**config.mk**
```make
export PLATFORM = asap7
export DESIGN_NAME = cpu_ctrl_fsm_flat
export DESIGN_NICKNAME = d
export VERILOG_FILES = /design/src/rtl/cpu_ctrl_fsm_if.sv /design/src/rtl/cpu_ctrl_fsm.sv /design/src/flat_wrapper.sv
export SDC_FILE = /design/constraint.sdc
export NUM_CORES = 1
export LEC_CHECK = 0
export BUFFER_PORTS_ARGS = -buffer_cell BUFx2_ASAP7_75t_R
export CAP_MARGIN = 15
export CORE_UTILIZATION = 41
export CORNER = BC
export CTS_BUF_LIST = BUFx8_ASAP7_75t_R
export CTS_CLUSTER_DIAMETER = 30
export DETAILED_ROUTE_END_ITERATION = 8
export PLACE_DENSITY = 0.7
export SKIP_LAST_GASP = 1
export SLEW_MARGIN = 20
export SYNTH_ARGS = -nofsm -noshare
export SYNTH_HDL_FRONTEND = slang
export SYNTH_SLANG_ARGS = --single-unit
```
**constraint.sdc**
```tcl
# times in ps, capacitances in fF
create_clock -name clk -period 190 [get_ports clk]
set_input_delay 38 -clock clk [delete_from_list [all_inputs] [get_ports clk]]
set_output_delay 38 -clock clk [all_outputs]
set_load 1 [all_outputs]
```
**src/rtl/cpu_ctrl_fsm_if.sv**
```systemverilog
// Data-memory bus handshake between the CPU control FSM and the bus arbiter.
interface cpu_ctrl_fsm_if;
  logic bus_req;
  logic bus_grant;
  logic data_mem_wr;
  logic data_mem_rd;
  logic bus_err;

  modport master (
    output bus_req,
    output data_mem_wr,
    output data_mem_rd,
    output bus_err,
    input  bus_grant
  );

  modport slave (
    input  bus_req,
    input  data_mem_wr,
    input  data_mem_rd,
    input  bus_err,
    output bus_grant
  );
endinterface

```
**src/rtl/cpu_ctrl_fsm.sv**
```systemverilog
// CPU control sequencer: fetch/decode/execute, bus wait with timeout,
// prioritised interrupt entry and a single-step debug break state.
module cpu_ctrl_fsm #(
  parameter int unsigned IRQ_NUM     = 4,
  parameter int unsigned BUS_TIMEOUT = 15,
  parameter logic [7:0]  VEC_BASE    = 8'h10
) (
  input  logic               clk,
  input  logic               rst,
  input  logic               addr_op2_sel,
  input  logic [3:0]         opcode,
  input  logic [3:0]         ctrl_op,
  output logic               initialize,
  output logic               fetch,
  output logic               decode,
  output logic               interrupt,
  output logic               ex_jump,
  output logic               ex_call,
  output logic               ex_ret_sub,
  output logic               ex_ret_int,
  output logic               wr_data_sel,
  output logic               reg_wr_en,
  output logic [1:0]         alu_op_type,
  input  logic               alu_flag_z,
  input  logic               alu_flag_c,
  input  logic               alu_flag_n,
  input  logic               alu_flag_v,
  cpu_ctrl_fsm_if.master     bus,
  input  logic [IRQ_NUM-1:0] irq,
  output logic [IRQ_NUM-1:0] irq_ack,
  output logic [7:0]         irq_vec,
  input  logic               flag_ie_din,
  input  logic               flag_if_din,
  output logic               flag_ie,
  output logic               flag_if,
  input  logic               dbg_break,
  input  logic               dbg_continue,
  input  logic               dbg_step,
  input  logic               dbg_ie_wr,
  input  logic               dbg_ie_din,
  input  logic               dbg_reg_wr,
  input  logic               dbg_mem_wr,
  input  logic               dbg_mem_rd,
  output logic               dbg_is_brk
);

  typedef enum logic [3:0] {
    S_INIT, S_FETCH, S_DECODE, S_EX_LD, S_EX_ST, S_EX_MOV, S_EX_ARITH,
    S_EX_LOGIC, S_EX_SHIFT, S_EX_CTRL, S_EX_NOP, S_INT_REQ, S_BREAK
  } state_e;

  // Compare-type opcodes sit at opcode[3]=1 so that bit suppresses writeback.
  typedef enum logic [3:0] {
    OP_ADD = 4'h0, OP_ADC = 4'h1, OP_SUB = 4'h2, OP_SBC = 4'h3,
    OP_AND = 4'h4, OP_OR  = 4'h5, OP_XOR = 4'h6, OP_SHIFT = 4'h7,
    OP_CMP = 4'h8, OP_CMC = 4'h9, OP_TST = 4'hA, OP_LD  = 4'hB,
    OP_ST  = 4'hC, OP_MOV = 4'hD, OP_CTRL = 4'hE, OP_NOP = 4'hF
  } opcode_e;

  typedef enum logic [3:0] {
    CO_JMP = 4'h0, CO_JZ  = 4'h1, CO_JNZ = 4'h2, CO_JC  = 4'h3,
    CO_JNC = 4'h4, CO_JN  = 4'h5, CO_JNN = 4'h6, CO_JV  = 4'h7,
    CO_JNV = 4'h8, CO_JSR = 4'h9, CO_RTS = 4'hA, CO_RTI = 4'hB,
    CO_STI = 4'hC, CO_CLI = 4'hD
  } ctrl_op_e;

  typedef enum logic [1:0] {
    ALU_MOVE, ALU_ARITH, ALU_LOGIC, ALU_SHIFT
  } alu_e;

  localparam logic [7:0] TMO    = 8'(BUS_TIMEOUT);
  localparam bit         TMO_EN = (BUS_TIMEOUT != 0);

  state_e     state_q, state_d;
  logic       step_q, step_d;
  logic [7:0] wait_q, wait_d;
  logic [2:0] idx_q, idx_d;
  logic [7:0] vec_q, vec_d;
  logic       ie_q, ie_d;
  logic       if_q, if_d;

  logic       ld_st, timeout, exec_done, go_int, in_ctrl;
  logic       irq_hit;
  logic [2:0] win_idx;
  logic       mem_wr, mem_rd;
  alu_e       alu_type;

  always_comb begin
    irq_hit = 1'b0;
    win_idx = '0;
    for (int unsigned i = 0; i < IRQ_NUM; i++) begin
      if (irq[i] && !irq_hit) begin
        win_idx = 3'(i);
        irq_hit = 1'b1;
      end
    end
  end

  always_comb begin
    ld_st   = (state_q == S_EX_LD) || (state_q == S_EX_ST);
    // Grant wins over a coinciding timeout.
    timeout = TMO_EN && ld_st && !bus.bus_grant && (wait_q == TMO);
    in_ctrl = (state_q == S_EX_CTRL);

    case (state_q)
      S_EX_MOV, S_EX_ARITH, S_EX_LOGIC, S_EX_SHIFT, S_EX_CTRL, S_EX_NOP:
        exec_done = 1'b1;
      S_EX_LD, S_EX_ST:
        exec_done = bus.bus_grant || timeout;
      default:
        exec_done = 1'b0;
    endcase
    go_int = exec_done && ie_q && irq_hit;

    state_d = state_q;
    step_d  = step_q;
    case (state_q)
      S_INIT:   state_d = S_FETCH;
      S_FETCH:  state_d = (dbg_break || step_q) ? S_BREAK : S_DECODE;
      S_DECODE: begin
        case (opcode)
          OP_LD:  state_d = S_EX_LD;
          OP_ST:  state_d = S_EX_ST;
          OP_MOV: state_d = S_EX_MOV;
          OP_ADD, OP_ADC, OP_SUB, OP_SBC, OP_CMP, OP_CMC:
                  state_d = S_EX_ARITH;
          OP_AND, OP_OR, OP_XOR, OP_TST:
                  state_d = S_EX_LOGIC;
          OP_SHIFT: state_d = addr_op2_sel ? S_EX_SHIFT : S_EX_LOGIC;
          OP_CTRL:  state_d = S_EX_CTRL;
          default:  state_d = S_EX_NOP;
        endcase
      end
      S_EX_LD, S_EX_ST, S_EX_MOV, S_EX_ARITH, S_EX_LOGIC, S_EX_SHIFT,
      S_EX_CTRL, S_EX_NOP: begin
        if (exec_done) state_d = go_int ? S_INT_REQ : S_FETCH;
      end
      S_INT_REQ: state_d = S_FETCH;
      S_BREAK: begin
        if (dbg_continue) begin
          state_d = S_DECODE;
          step_d  = 1'b0;
        end else if (dbg_step) begin
          state_d = S_DECODE;
          step_d  = 1'b1;
        end
      end
      default: state_d = S_INIT;
    endcase

    // Clearing whenever outside LD/ST is equivalent to clearing on entry.
    wait_d = wait_q;
    if (!ld_st)                 wait_d = '0;
    else if (!bus.bus_grant)    wait_d = wait_q + 8'd1;

    idx_d = idx_q;
    vec_d = vec_q;
    if (go_int) begin
      idx_d = win_idx;
      vec_d = VEC_BASE + {5'b0, win_idx};
    end

    ie_d = ie_q;
    if ((state_q == S_INIT) || (state_q == S_INT_REQ) ||
        (in_ctrl && ctrl_op == CO_CLI))                  ie_d = 1'b0;
    else if (in_ctrl && ctrl_op == CO_STI)               ie_d = 1'b1;
    else if (in_ctrl && ctrl_op == CO_RTI)               ie_d = flag_ie_din;
    else if (state_q == S_BREAK && dbg_ie_wr)            ie_d = dbg_ie_din;

    if_d = if_q;
    if (state_q == S_INIT)                               if_d = 1'b0;
    else if (state_q == S_INT_REQ)                       if_d = 1'b1;
    else if (in_ctrl && ctrl_op == CO_RTI)               if_d = flag_if_din;
  end

  always_ff @(posedge clk or negedge rst) begin
    if (!rst) begin
      state_q <= S_INIT;
      step_q  <= 1'b0;
      wait_q  <= '0;
      idx_q   <= '0;
      vec_q   <= VEC_BASE;
      ie_q    <= 1'b0;
      if_q    <= 1'b0;
    end else begin
      state_q <= state_d;
      step_q  <= step_d;
      wait_q  <= wait_d;
      idx_q   <= idx_d;
      vec_q   <= vec_d;
      ie_q    <= ie_d;
      if_q    <= if_d;
    end
  end

  always_comb begin
    initialize = (state_q == S_INIT);
    decode     = (state_q == S_DECODE);
    interrupt  = (state_q == S_INT_REQ);
    dbg_is_brk = (state_q == S_BREAK);

    case (state_q)
      S_FETCH: fetch = !dbg_break && !step_q;
      S_BREAK: fetch = dbg_continue || dbg_step;
      default: fetch = 1'b0;
    endcase

    ex_jump = 1'b0;
    if (in_ctrl) begin
      case (ctrl_op)
        CO_JMP:  ex_jump = 1'b1;
        CO_JZ:   ex_jump = alu_flag_z;
        CO_JNZ:  ex_jump = !alu_flag_z;
        CO_JC:   ex_jump = alu_flag_c;
        CO_JNC:  ex_jump = !alu_flag_c;
        CO_JN:   ex_jump = alu_flag_n;
        CO_JNN:  ex_jump = !alu_flag_n;
        CO_JV:   ex_jump = alu_flag_v;
        CO_JNV:  ex_jump = !alu_flag_v;
        default: ex_jump = 1'b0;
      endcase
    end
    ex_call    = in_ctrl && (ctrl_op == CO_JSR);
    ex_ret_sub = in_ctrl && (ctrl_op == CO_RTS);
    ex_ret_int = in_ctrl && (ctrl_op == CO_RTI);

    case (state_q)
      S_EX_LD:                 reg_wr_en = bus.bus_grant;
      S_EX_MOV, S_EX_SHIFT:    reg_wr_en = 1'b1;
      S_EX_ARITH, S_EX_LOGIC:  reg_wr_en = !opcode[3];
      S_BREAK:                 reg_wr_en = dbg_reg_wr;
      default:                 reg_wr_en = 1'b0;
    endcase
    wr_data_sel = (state_q == S_EX_LD);

    case (state_q)
      S_EX_ARITH: alu_type = ALU_ARITH;
      S_EX_LOGIC: alu_type = ALU_LOGIC;
      S_EX_SHIFT: alu_type = ALU_SHIFT;
      default:    alu_type = ALU_MOVE;
    endcase
    alu_op_type = alu_type;

    if (state_q == S_BREAK) begin
      mem_wr = dbg_mem_wr;
      mem_rd = dbg_mem_rd;
    end else begin
      mem_wr = (state_q == S_EX_ST);
      mem_rd = (state_q == S_EX_LD);
    end

    irq_ack = interrupt ? (IRQ_NUM'(1) << idx_q) : '0;
  end

  assign irq_vec         = vec_q;
  assign flag_ie         = ie_q;
  assign flag_if         = if_q;
  assign bus.data_mem_wr = mem_wr;
  assign bus.data_mem_rd = mem_rd;
  assign bus.bus_req     = mem_wr | mem_rd;
  assign bus.bus_err     = timeout;

endmodule

```
**src/flat_wrapper.sv**
```systemverilog
// flat-port wrapper written by rule: the top's interface ports become plain ports
module cpu_ctrl_fsm_flat 
#(
  parameter int unsigned IRQ_NUM     = 4,
  parameter int unsigned BUS_TIMEOUT = 15,
  parameter logic [7:0]  VEC_BASE    = 8'h10
)
  (clk, rst, addr_op2_sel, opcode, ctrl_op, initialize, fetch, decode, interrupt, ex_jump, ex_call, ex_ret_sub, ex_ret_int, wr_data_sel, reg_wr_en, alu_op_type, alu_flag_z, alu_flag_c, alu_flag_n, alu_flag_v, irq, irq_ack, irq_vec, flag_ie_din, flag_if_din, flag_ie, flag_if, dbg_break, dbg_continue, dbg_step, dbg_ie_wr, dbg_ie_din, dbg_reg_wr, dbg_mem_wr, dbg_mem_rd, dbg_is_brk, bus_bus_req, bus_data_mem_wr, bus_data_mem_rd, bus_bus_err, bus_bus_grant);
  cpu_ctrl_fsm_if bus_i ();
  input  logic clk;
  input  logic rst;
  input  logic addr_op2_sel;
  input  logic [3:0] opcode;
  input  logic [3:0] ctrl_op;
  output logic initialize;
  output logic fetch;
  output logic decode;
  output logic interrupt;
  output logic ex_jump;
  output logic ex_call;
  output logic ex_ret_sub;
  output logic ex_ret_int;
  output logic wr_data_sel;
  output logic reg_wr_en;
  output logic [1:0] alu_op_type;
  input  logic alu_flag_z;
  input  logic alu_flag_c;
  input  logic alu_flag_n;
  input  logic alu_flag_v;
  input  logic [IRQ_NUM-1:0] irq;
  output logic [IRQ_NUM-1:0] irq_ack;
  output logic [7:0] irq_vec;
  input  logic flag_ie_din;
  input  logic flag_if_din;
  output logic flag_ie;
  output logic flag_if;
  input  logic dbg_break;
  input  logic dbg_continue;
  input  logic dbg_step;
  input  logic dbg_ie_wr;
  input  logic dbg_ie_din;
  input  logic dbg_reg_wr;
  input  logic dbg_mem_wr;
  input  logic dbg_mem_rd;
  output logic dbg_is_brk;
  output wire logic [$bits(bus_i.bus_req)-1:0] bus_bus_req;
  output wire logic [$bits(bus_i.data_mem_wr)-1:0] bus_data_mem_wr;
  output wire logic [$bits(bus_i.data_mem_rd)-1:0] bus_data_mem_rd;
  output wire logic [$bits(bus_i.bus_err)-1:0] bus_bus_err;
  input wire logic [$bits(bus_i.bus_grant)-1:0] bus_bus_grant;
  assign bus_bus_req = bus_i.bus_req;
  assign bus_data_mem_wr = bus_i.data_mem_wr;
  assign bus_data_mem_rd = bus_i.data_mem_rd;
  assign bus_bus_err = bus_i.bus_err;
  assign bus_i.bus_grant = bus_bus_grant;
  cpu_ctrl_fsm #(.IRQ_NUM(IRQ_NUM), .BUS_TIMEOUT(BUS_TIMEOUT), .VEC_BASE(VEC_BASE)) u_core (.clk(clk), .rst(rst), .addr_op2_sel(addr_op2_sel), .opcode(opcode), .ctrl_op(ctrl_op), .initialize(initialize), .fetch(fetch), .decode(decode), .interrupt(interrupt), .ex_jump(ex_jump), .ex_call(ex_call), .ex_ret_sub(ex_ret_sub), .ex_ret_int(ex_ret_int), .wr_data_sel(wr_data_sel), .reg_wr_en(reg_wr_en), .alu_op_type(alu_op_type), .alu_flag_z(alu_flag_z), .alu_flag_c(alu_flag_c), .alu_flag_n(alu_flag_n), .alu_flag_v(alu_flag_v), .bus(bus_i), .irq(irq), .irq_ack(irq_ack), .irq_vec(irq_vec), .flag_ie_din(flag_ie_din), .flag_if_din(flag_if_din), .flag_ie(flag_ie), .flag_if(flag_if), .dbg_break(dbg_break), .dbg_continue(dbg_continue), .dbg_step(dbg_step), .dbg_ie_wr(dbg_ie_wr), .dbg_ie_din(dbg_ie_din), .dbg_reg_wr(dbg_reg_wr), .dbg_mem_wr(dbg_mem_wr), .dbg_mem_rd(dbg_mem_rd), .dbg_is_brk(dbg_is_brk));
endmodule
```
**Word-level counts from Yosys, hierarchy flattened**

Index checks and enable logic that the tools add are counted.
Widths: inputs -> output; s select.

- $add $sub $neg: 2
- Eq/ne operators: 43
- Shifts and indexed selects: 1
- Multiplexer cells: 35
- Bitwise gates (word level): 1
- Reductions and logical operators: 47

Operator list:

| operator | number |
|---|---|
| $eq 4x4->1 const B | 18 |
| $eq 4x3->1 const B | 12 |
| $mux 4 | 7 |
| $pmux 4 s7 | 1 |
| $eq 4x2->1 const B | 6 |
| $pmux 4 s5 | 1 |
| $mux 1 | 17 |
| $mux 8 | 2 |
| $logic_and 1x1->1 | 14 |
| $eq 4x1->1 const B | 3 |
| $logic_not 4->1 | 3 |
| $reduce_or 6->1 | 2 |
| $logic_not 1->1 | 11 |
| $pmux 1 s9 | 1 |
| $add 8x1->8 const B | 1 |
| $eq 8x4->1 const B | 1 |
| $reduce_or 2->1 | 4 |
| $reduce_or 8->1 | 1 |
| $add 5x3->6 const A | 1 |
| $logic_or 1x1->1 | 6 |
| $mux 3 | 2 |
| $pmux 2 s3 | 1 |
| $pmux 1 s2 | 2 |
| $pmux 1 s4 | 1 |
| 10 further kinds | 11 |

- Bits in registers: 26
- Input bits: 30
- Output and inout port bits: 31
- Word-level logic and storage cells: 136

**Logic depth before layout (Yosys ltp)**

Gate-level depths: netlist of the first run.

- Word-level depth: 14
- Depth in mapped cells: 7
- Mapped depth without buffers: 6

**Least setup slack after synthesis of the first run**

OpenSTA, ideal clock, no wires.

- Kind: register to output
- Start: register u_core.state_q[0]
- End: output port bus_bus_err
- Arrival time: 174.3 ps
- Required time: 152.0 ps
- Setup slack: -22.3 ps
- Cell stages (with the launch flop): 6
- Path buffers: 1
- Cells stage by stage: DFFASRHQNx1 > BUFx3 > INVx1 > OR4x1 > NAND2x1 > AND5x1

- Longest elaborated chain between the ends: 4
- Elaborated cells on any way between the ends: 5
- Classes of those cells: eq/ne: 2; reduce/logical: 3

RTL lines:

| item | RTL line | source |
|---|---|---|
| start, declared | cpu_ctrl_fsm.sv:74 | `state_e state_q, state_d;` |
| start signal, assigned | cpu_ctrl_fsm.sv:186 | `state_q <= state_d;` |
| $eq 4x2->1 or $eq 4x3->1 (tied branches) | cpu_ctrl_fsm.sv:100 | `ld_st = (state_q == S_EX_LD) \|\| (state_q == S_EX_ST);` |
| $logic_or 1x1->1 (*) | cpu_ctrl_fsm.sv:100 |  |
| $logic_and 1x1->1 (*) (2 in series) | cpu_ctrl_fsm.sv:102 | `timeout = TMO_EN && ld_st && !bus.bus_grant && (wait_q == TMO);` |
| end, declared | flat_wrapper.sv:49 | `output wire logic [$bits(bus_i.bus_err)-1:0] bus_bus_err;` |

Mark *: on every way between the ends. The rest lies on a longest branch, timed or not.

**Worst setup path after layout of the first run**

- Start: register u_core.state_q[2]
- End: output port bus_bus_err

The elaborated chain is that of the path after synthesis.

==> impl_metrics.toml, run 1 <==
[outcome]
outcome = "finished, violations left"
failing_checks = "setup timing"

[timing]
peak_clock_frequency_supported_by_timing_mhz = 4390
hold_ws_ps = 9.93
layout_worst_path_cycle_share = 1.20
tightest_slew_ps = 55.8
timing.final.ws_setup_ps = -37.7
timing.final.crit_period_ps = 228
finalClockSkew_ps = 1.40
totalNegativeSetupSlack_ps = -544
hold_viol_final = 0
finalSetupViolations = 27
rsz_0062_raised_after_global_routing = "yes"
drv_slew = 0
max_slew_margin = 0.826

[layout]
post-route-util = 0.614
antenna_cells_inserted = 0
final_nets = 327
fillCellCount = 311
layout.cells.most_common_list = "BUFx3 (48), BUFx2 (40), AND3x1 (22)"
area.growth.synth_to_final_pct = 45.6
mostFrequentLayoutCell = "BUFx3"
drive_gt1_frac = 0.497

[synth]
mappedNetlistArea_um2 = 22.7
netlist_instances = 192
synthesis.yosys.warnings = 1
async_set_or_reset_register_ratio_after_synthesis = 1.00
synth_seq_cells = 17
synth-main-ff-cell = "DFFASRHQNx1"
yosysSeqAreaShare = 0.283
avgSynthCellArea_um2 = 0.118
synth.lib_cells_used.distinct = 37

[floorplan]
die_h_um = 9.45
design.core.area_um2 = 53.9
die_w_um = 9.45
fp.dieArea_um2 = 89.3
floorplan.rows = 27
start_util = 0.422
pin_count = 61

[power]
power_leakage_uw = 0.0200
ir_drop_mv = 7.04
pwr_density_cell_mw_per_mm2 = 31000

[flow_run]
timing.max_cap.violations = 0

[drt]
finalWirelength_um = 533
total_number_of_vias = 2136
ant_nets = 0
drc = 0
drt-wirelength-per-cell_um = 1.52
drt-vias-per-instance = 6.10
initialDrtViolationCount = 45
detail_route.first_pass.iterations = 3

[global_routing]
grt_usage = 0.0750
vias_in_the_first_global_route = 2076
grt_pass1_wl_um = 874
grt-ovfl-total = 0
grt_max_degree = 18

[clocking]
numCtsBuffers = 3
ctsHoldBuffers = 0
max-clock-path-buffers = 2
cts_tree = "done"
clock-root-buffer = "BUFx8"
cts_num_sinks = 17
clk_transition_reported_paths_ps = 12
clock_tree.htree_level_count = 1
clock_latency_ps = 34

[worst_setup_path]
critical_path.cell_chain = "BUFx6f > OR4x1 > NAND2x2 > AND5x1 > BUFx3"
setup.worst_path.class = "register to primary output"
critical-path-max-stage-delay_ps = 49
critical_path.startpoint_type = "register"
worstPathRequired_ps = 152
critical_path_peak_fanout = 6
crit_arrival_ps = 190
crit_path_start = "u_core.state_q[2]"
timing.critical_path.slowest_stage_cell = "DFFASRHQNx1"
beginning_of_the_worst_register_to_register_path = "u_core.state_q[0]"
element_type_at_the_critical_path_end = "primary output"

[placed_design]
place.detailed.hpwl_um = 405
place_congestion = 0.541
numPortBuffers = 54
pre_cts_slack_ps = -4.50

[hold_path]
hp-class = "input pin to asynchronous set/reset pin"
cell families (layout without fill, tap and decap cells):
| group | count (synthesis) | in the layout | synth area share |
|---|---|---|---|
| and+or+nand+nor | 85 | 85 | 0.344 |
| AOI/OAI and AO/OA | 47 | 47 | 0.247 |
| buffers and inverters | 39 | 122 | 0.107 |
| DFF | 17 | 17 | 0.283 |
| other | 2 | 23 | 0.00385 |
| xor gates and xnor gates | 2 | 2 | 0.0141 |
timing repair:
action,4_1_cts,5_1_grt
pin swaps,13,11
endpoints found under the setup margin,27,29
gates resized for setup,26,6
setup buffers,18,8
worst paths after layout:
check	end	slack (ps)	depth (start not counted)
hold / removal	u_core.wait_q[1]	10	1
max in group asynchronous	u_core.flag_ie	169	1
min in group clk	u_core.step_q	12	2
hold reg to reg	u_core.step_q	49	3
setup / recovery	bus_bus_err	-38	5
setup reg to reg	u_core.state_q[2]	-17	8
flip-flops by register name (all words and copies together) (netlist names):
register / count
u_core.flag_ie: 1
u_core.state_q: 4
u_core.wait_q: 8
u_core.irq_vec: 2
u_core.flag_if: 1
u_core.step_q: 1
report_power, final:
part | internal [µW] | leakage, µW | switching, µW
clock | 74.8 | 0.000522 | 51.8
sequential | 151 | 0.00180 | 27.5
combinational | 401 | 0.0177 | 322
worst max-delay path: cells and delay by family, from the launching register on:
| family | cells | cell delay [ps] |
|---|---|---|
| flops | 1 | 49 |
| buf+inv | 2 | 33 |
| simple gates | 3 | 73 |
final cells by class:
class	instances	area, µm²	share of cell area
Tap cell	54	1.57	0.0476
Clock buffer	3	0.525	0.0159
Clock inverter	1	0.0875	0.00264
Multi-Input combinational cell	134	14.3	0.432
Sequential cell	17	6.44	0.195
Tie cell	23	1.01	0.0304
Inverter	23	1.09	0.0330
Timing Repair Buffer	95	8.08	0.244
through the flow:
step | instances | area [µm²] | total power (µW)
4_1_cts | 346 | 32.6 | 991
3_5_place_dp | 324 | 29.7 | 739
5_1_grt | 350 | 33.1 | 1060
6_report | 350 | 33.1 | 1030
2_1_floorplan | 213 | 23.8 | 597
3_3_place_gp | 324 | 29.7 | 735
layer usage:
metal	vias to the layer above	track usage	wire length (µm)
M1	861	-	-
M2	1102	0.161	193
M3	137	0.152	251
M4	36	0.0222	60
M5	0	0.0295	28
M6	0	0	0
M7	-	0	0
Yosys cell counts (6+ instances only):
master       instances  area (µm²)
INVx1               20       0.875
AO21x1              11       0.962
OR4x1                6       0.612
BUFx2               10       0.729
DFFASRHQNx1         17        6.44
AND2x2               9       0.787
NAND2x1             12        1.05
OR3x1                7       0.612
AOI21x1              8       0.933
NOR2x1               9       0.787
OA21x2               7       0.714
AND4x1               8       0.816
AND3x1              24        2.10
Note: power is estimated with default switching activity, not from simulation.
==> inputs of run 2 (changes only) <==
- CORE_MARGIN: unset -> 2
==> run 2 against run 1 <==
  * Utilization up 3.3 points
  * Clock-buffer cell count unchanged
  * Hold slack better by 0.34 ps
  * Critical path depth up 1
  * Via count up 3.5%
  * Critical endpoint unchanged
  * Clock skew about the same
  * Combinational power about the same
  * Flip-flop and latch count unchanged
  * Sequential power up 2%
  * Design area up 0.79%
  * The run still ends with setup timing unresolved
  * Non-clock buffer count unchanged
  * Highest routed layer unchanged
==> impl_metrics.toml, run 2 (synthesis gave the netlist of run 1 again) <==
[outcome]
outcome = "finished, violations left"
failing_checks = "setup timing"

[timing]
finalSetupViolations = 28
peak_clock_frequency_supported_by_timing_mhz = 4390
max_slew_margin = 0.819
timing.final.crit_period_ps = 228
hold_viol_final = 0
totalNegativeSetupSlack_ps = -598
timing.final.ws_setup_ps = -38.0
finalClockSkew_ps = 1.36
drv_slew = 0
layout_worst_path_cycle_share = 1.20
rsz_0062_raised_after_global_routing = "yes"
tightest_slew_ps = 57.9

[global_routing]
grt_usage = 0.0540
vias_in_the_first_global_route = 1955
grt_pass1_wl_um = 950
grt_max_degree = 18
grt-ovfl-total = 0

[drt]
drt-wirelength-per-cell_um = 1.76
ant_nets = 0
drc = 0
detail_route.first_pass.iterations = 4
drt-vias-per-instance = 6.35
finalWirelength_um = 611
total_number_of_vias = 2211
initialDrtViolationCount = 57

[floorplan]
die_w_um = 11.4
floorplan.rows = 26
die_h_um = 11.4
design.core.area_um2 = 51.6
start_util = 0.441
fp.dieArea_um2 = 131
pin_count = 61

[clocking]
clock_tree.htree_level_count = 1
clock-root-buffer = "BUFx8"
numCtsBuffers = 3
max-clock-path-buffers = 2
ctsHoldBuffers = 0
cts_tree = "done"
clock_latency_ps = 34
cts_num_sinks = 17
clk_transition_reported_paths_ps = 11

[worst_setup_path]
cp.buffers_inverters = 3
worstPathRequired_ps = 152
critical-path-max-stage-delay_ps = 45
element_type_at_the_critical_path_end = "primary output"
timing.critical_path.slowest_stage_cell = "DFFASRHQNx1"
worst_path_dominant_cell_family = "simple AND/OR/NAND/NOR gates"
critical_path.startpoint_type = "register"
setup.worst_path.class = "register to primary output"
critical_path.cell_chain = "BUFx6f > INVx3 > OR4x1 > NAND2x2 > AND5x1 > BUFx2"
crit_arrival_ps = 190
critical_path_peak_fanout = 8

[hold_path]
hp-class = "input pin to asynchronous set/reset pin"

[power]
ir_drop_mv = 7.37
power_leakage_uw = 0.0205
pwr_density_cell_mw_per_mm2 = 30800

[layout]
antenna_cells_inserted = 0
mostFrequentLayoutCell = "BUFx3"
layout.cells.most_common_list = "BUFx3 (46), BUFx2 (39), AND3x1 (22)"
drive_gt1_frac = 0.493
largest_register_ffs = 8
largest_register = "u_core.wait_q"
final_nets = 327
post-route-util = 0.647
area.growth.synth_to_final_pct = 46.7

[placed_design]
pre_cts_slack_ps = -3.15
numPortBuffers = 54
place_congestion = 0.572
place.detailed.hpwl_um = 504

[flow_run]
timing.max_cap.violations = 0
-- run 2: cell count changes in the layout (fill, tap and decap cells not counted), moves of 2 or more --
cell	change
BUFx3	-2
NOR2x2	-2
BUFx4f	-2
NOR2x1	+2
BUFx6f	+5
-- run 2: repair_timing --
item                       4_1_cts  5_1_grt
setup endpoints to repair       27       30
pin swaps                       12        7
gates resized for setup         24       10
setup buffers                   11        3
-- run 2: final timing paths --
kind                                     end  cells past startpoint  slack [ps]               from
setup / recovery                 bus_bus_err                      6         -38  u_core.state_q[0]
hold / removal              u_core.wait_q[4]                      1          10                rst
setup reg to reg           u_core.state_q[2]                      8         -15  u_core.state_q[1]
hold reg to reg             u_core.wait_q[6]                      2          51   u_core.wait_q[6]
max in group asynchronous  u_core.irq_vec[0]                      1         168                rst
min in group clk               u_core.step_q                      2          12       dbg_continue
-- run 2: worst reg2reg max path, stage delays in order (launching register included) --
cell         delay (ps)
DFFASRHQNx1          50
BUFx3                21
BUFx6f               13
BUFx3                12
NOR2x1                6
OR3x1                12
AND4x2               35
AO21x2               20
AO221x2              24
-- run 2: power breakdown --
group          internal, µW  switching (µW)  total, µW
clock network          73.3            48.9        122
registers               151            31.0        182
logic                   405             317        723
-- run 2: area by class of cell --
type	instances	area (µm²)
multi-input combinational	134	14.4
timing repair buffer	95	8.33
clock buffer	3	0.525
clock inverter	1	0.0583
sequential	17	6.44
tap	52	1.52
fill	296	18.2
tie	23	1.01
inverter	23	1.09
-- run 2: metal layers --
layer | vias up | GRT usage | wire (µm)
M1 | 861 | - | -
M6 | 0 | 0 | 0
M3 | 140 | 0.0985 | 267
M4 | 26 | 0.0239 | 70
M7 | - | 0 | 0
M5 | 0 | 0.0254 | 36
M2 | 1184 | 0.117 | 236
-- run 2: per-stage QoR --
stage | hold WS (ps) | cell area [µm²] | total power (µW) | std cells
floorplan | 21.1 | 23.8 | 597 | 213
global placement | 46.3 | 30.4 | 782 | 331
finish | 10.3 | 33.4 | 1030 | 348
detailed placement | 46.1 | 30.4 | 784 | 331
CTS | 11.1 | 32.6 | 995 | 345
global route | 11.3 | 33.4 | 1060 | 348
==> inputs of run 3 (changes only) <==
- PLACE_DENSITY: 0.7 -> 0.68
- clock period: 190 -> 265 ps (I/O delays scaled with it)
==> run 3 against run 2 <==
  * The run now ends clean
  * Power shrank 43%
  * Flip-flop and latch count unchanged
  * Setup slack gained 46 ps
  * Combinational power decreased by 50%
  * First-iteration DRC count shrank 44%
  * Clock power decreased by 25%
  * Final cell count decreased by 10%
  * Hold slack improved by 14 ps
  * Clock-buffer cell count unchanged
  * Non-clock buffer count down 35
  * Design area shrank 13%
  * Critical endpoint is now irq_ack[2]
  * Largest cell class unchanged
  * Largest power group unchanged
==> impl_metrics.toml, run 3 (synthesis gave the netlist of run 1 again) <==
[outcome]
outcome = "finished, final reports clean"

[timing]
drv_slew = 0
hold_ws_ps = 24.2
finalSetupViolations = 0
timing.final.crit_period_ps = 257
tightest_slew_ps = 61.1
rsz_0062_raised_after_global_routing = "no"
hold_viol_final = 0
finalClockSkew_ps = 1.46
max_slew_margin = 0.809
totalNegativeSetupSlack_ps = 0
timing.final.ws_setup_ps = 7.90
layout_worst_path_cycle_share = 0.970
peak_clock_frequency_supported_by_timing_mhz = 3890

[worst_setup_path]
critical_path_peak_fanout = 9
critical_path.startpoint_type = "register"
crit_arrival_ps = 204
setup.worst_path.class = "register to primary output"
worstRegToRegCells = 6
element_type_at_the_critical_path_end = "primary output"
worstPathRequired_ps = 212

[power]
p_comb_frac = 0.615
total_power_after_layout_uw = 583
power.share.clock = 0.156
p_int_uw = 333
net_switching_share_of_the_total_power = 0.429
ir_drop_mv = 4.62
power.net_switching_uw = 250
power_leakage_uw = 0.0154
sequentialPowerShare = 0.229
pwr_density_cell_mw_per_mm2 = 20200

[global_routing]
grtUsagem3 = 0.0956
grt_util_m2 = 0.107
grt-ovfl-total = 0
grt_max_degree = 18
grt.m4_usage = 0.0188
grt_most_used_layer = "M2"
vias_in_the_first_global_route = 1784
grt_usage = 0.0512
grt_pass1_wl_um = 886

[clocking]
clock-root-buffer = "BUFx8"
cts_num_sinks = 17
cells_resized_by_post_cts_repair = 0
clock_tree.htree_level_count = 1
clock_latency_ps = 34
clk_transition_reported_paths_ps = 12
ctsHoldBuffers = 0
numCtsBuffers = 3
post_cts_setup_buffer_count = 0
cts_tree = "done"
max-clock-path-buffers = 2

[drt]
ant_nets = 0
detail_route.first_pass.iterations = 3
wl_m3_um = 253
finalWirelength_um = 567
detail_route.wirelength.m2_um = 215
drc = 0
initialDrtViolationCount = 32
drt-vias-per-instance = 6.42
wl_m4_um = 54
total_number_of_vias = 2010
drt-wirelength-per-cell_um = 1.81

[layout]
layout.cells.most_common_list = "BUFx2 (54), AND3x1 (24), INVx1 (20)"
final_nets = 292
largest_register_ffs = 8
drive_gt1_frac = 0.391
antenna_cells_inserted = 0
largest_register = "u_core.wait_q"
area.growth.synth_to_final_pct = 27.0
mostFrequentLayoutCell = "BUFx2"
post_layout_nonfiller_instances = 313

[floorplan]
pin_count = 61
start_util = 0.441
fp.dieArea_um2 = 131
design.core.area_um2 = 51.6
floorplan.rows = 26
die_h_um = 11.4
die_w_um = 11.4

[placed_design]
pre_cts_slack_ps = 47.5
place_congestion = 0.566
place.detailed.hpwl_um = 484
numPortBuffers = 54
post_placement_cell_count = 309

[hold_path]
hp-class = "input pin to asynchronous set/reset pin"

[flow_run]
timing.max_cap.violations = 0
==> run 3: through the flow <==
stage          instance area [µm²]  utilization
2_1_floorplan                 23.7            -
3_3_place_gp                  28.3        0.548
3_5_place_dp                  28.3        0.548
4_1_cts                       28.9        0.560
5_1_grt                       28.9        0.560
6_report                      28.9        0.560
==> run 3: area by class of cell <==
cell class                 instances  area (µm²)
inverter                          23        1.06
multi-input combinational        134        13.8
tie                               23        1.01
tap                               52        1.52
timing repair buffer              60        4.46
clock buffer                       3       0.525
sequential                        17        6.44
clock inverter                     1      0.0875
fill                             325        22.7
==> run 3: power groups by stage <==
stage	logic (µW)	clock network, µW	registers [µW]
6_report	359	91.1	133
5_1_grt	377	95.6	135
4_1_cts	361	92.4	133
3_5_place_dp	360	0	135
3_3_place_gp	359	0	134
2_1_floorplan	292	0	133
==> run 3: metal layers <==
layer  share of wire  vias up
M7                 0        -
M6                 0        0
M5             0.078        0
M4             0.095       36
M3              0.45      115
M2              0.38     1068
M1                 -      791
==> run 3: worst max-delay path, cell delays in order (launching register included) <==
cell,delay (ps)
DFFASRHQNx1,57
BUFx3,27
NOR2x1,15
AND3x1,33
AND3x1,21
BUFx2,14
==> run 3: worst paths after layout <==
check	startpoint	end	slack (ps)
setup / recovery	u_core.state_q[0]	irq_ack[2]	8
hold / removal	rst	u_core.wait_q[1]	24
setup reg to reg	u_core.state_q[0]	u_core.state_q[2]	51
hold reg to reg	u_core.step_q	u_core.step_q	49
max in group asynchronous	rst	u_core.step_q	227
min in group clk	dbg_continue	u_core.step_q	27
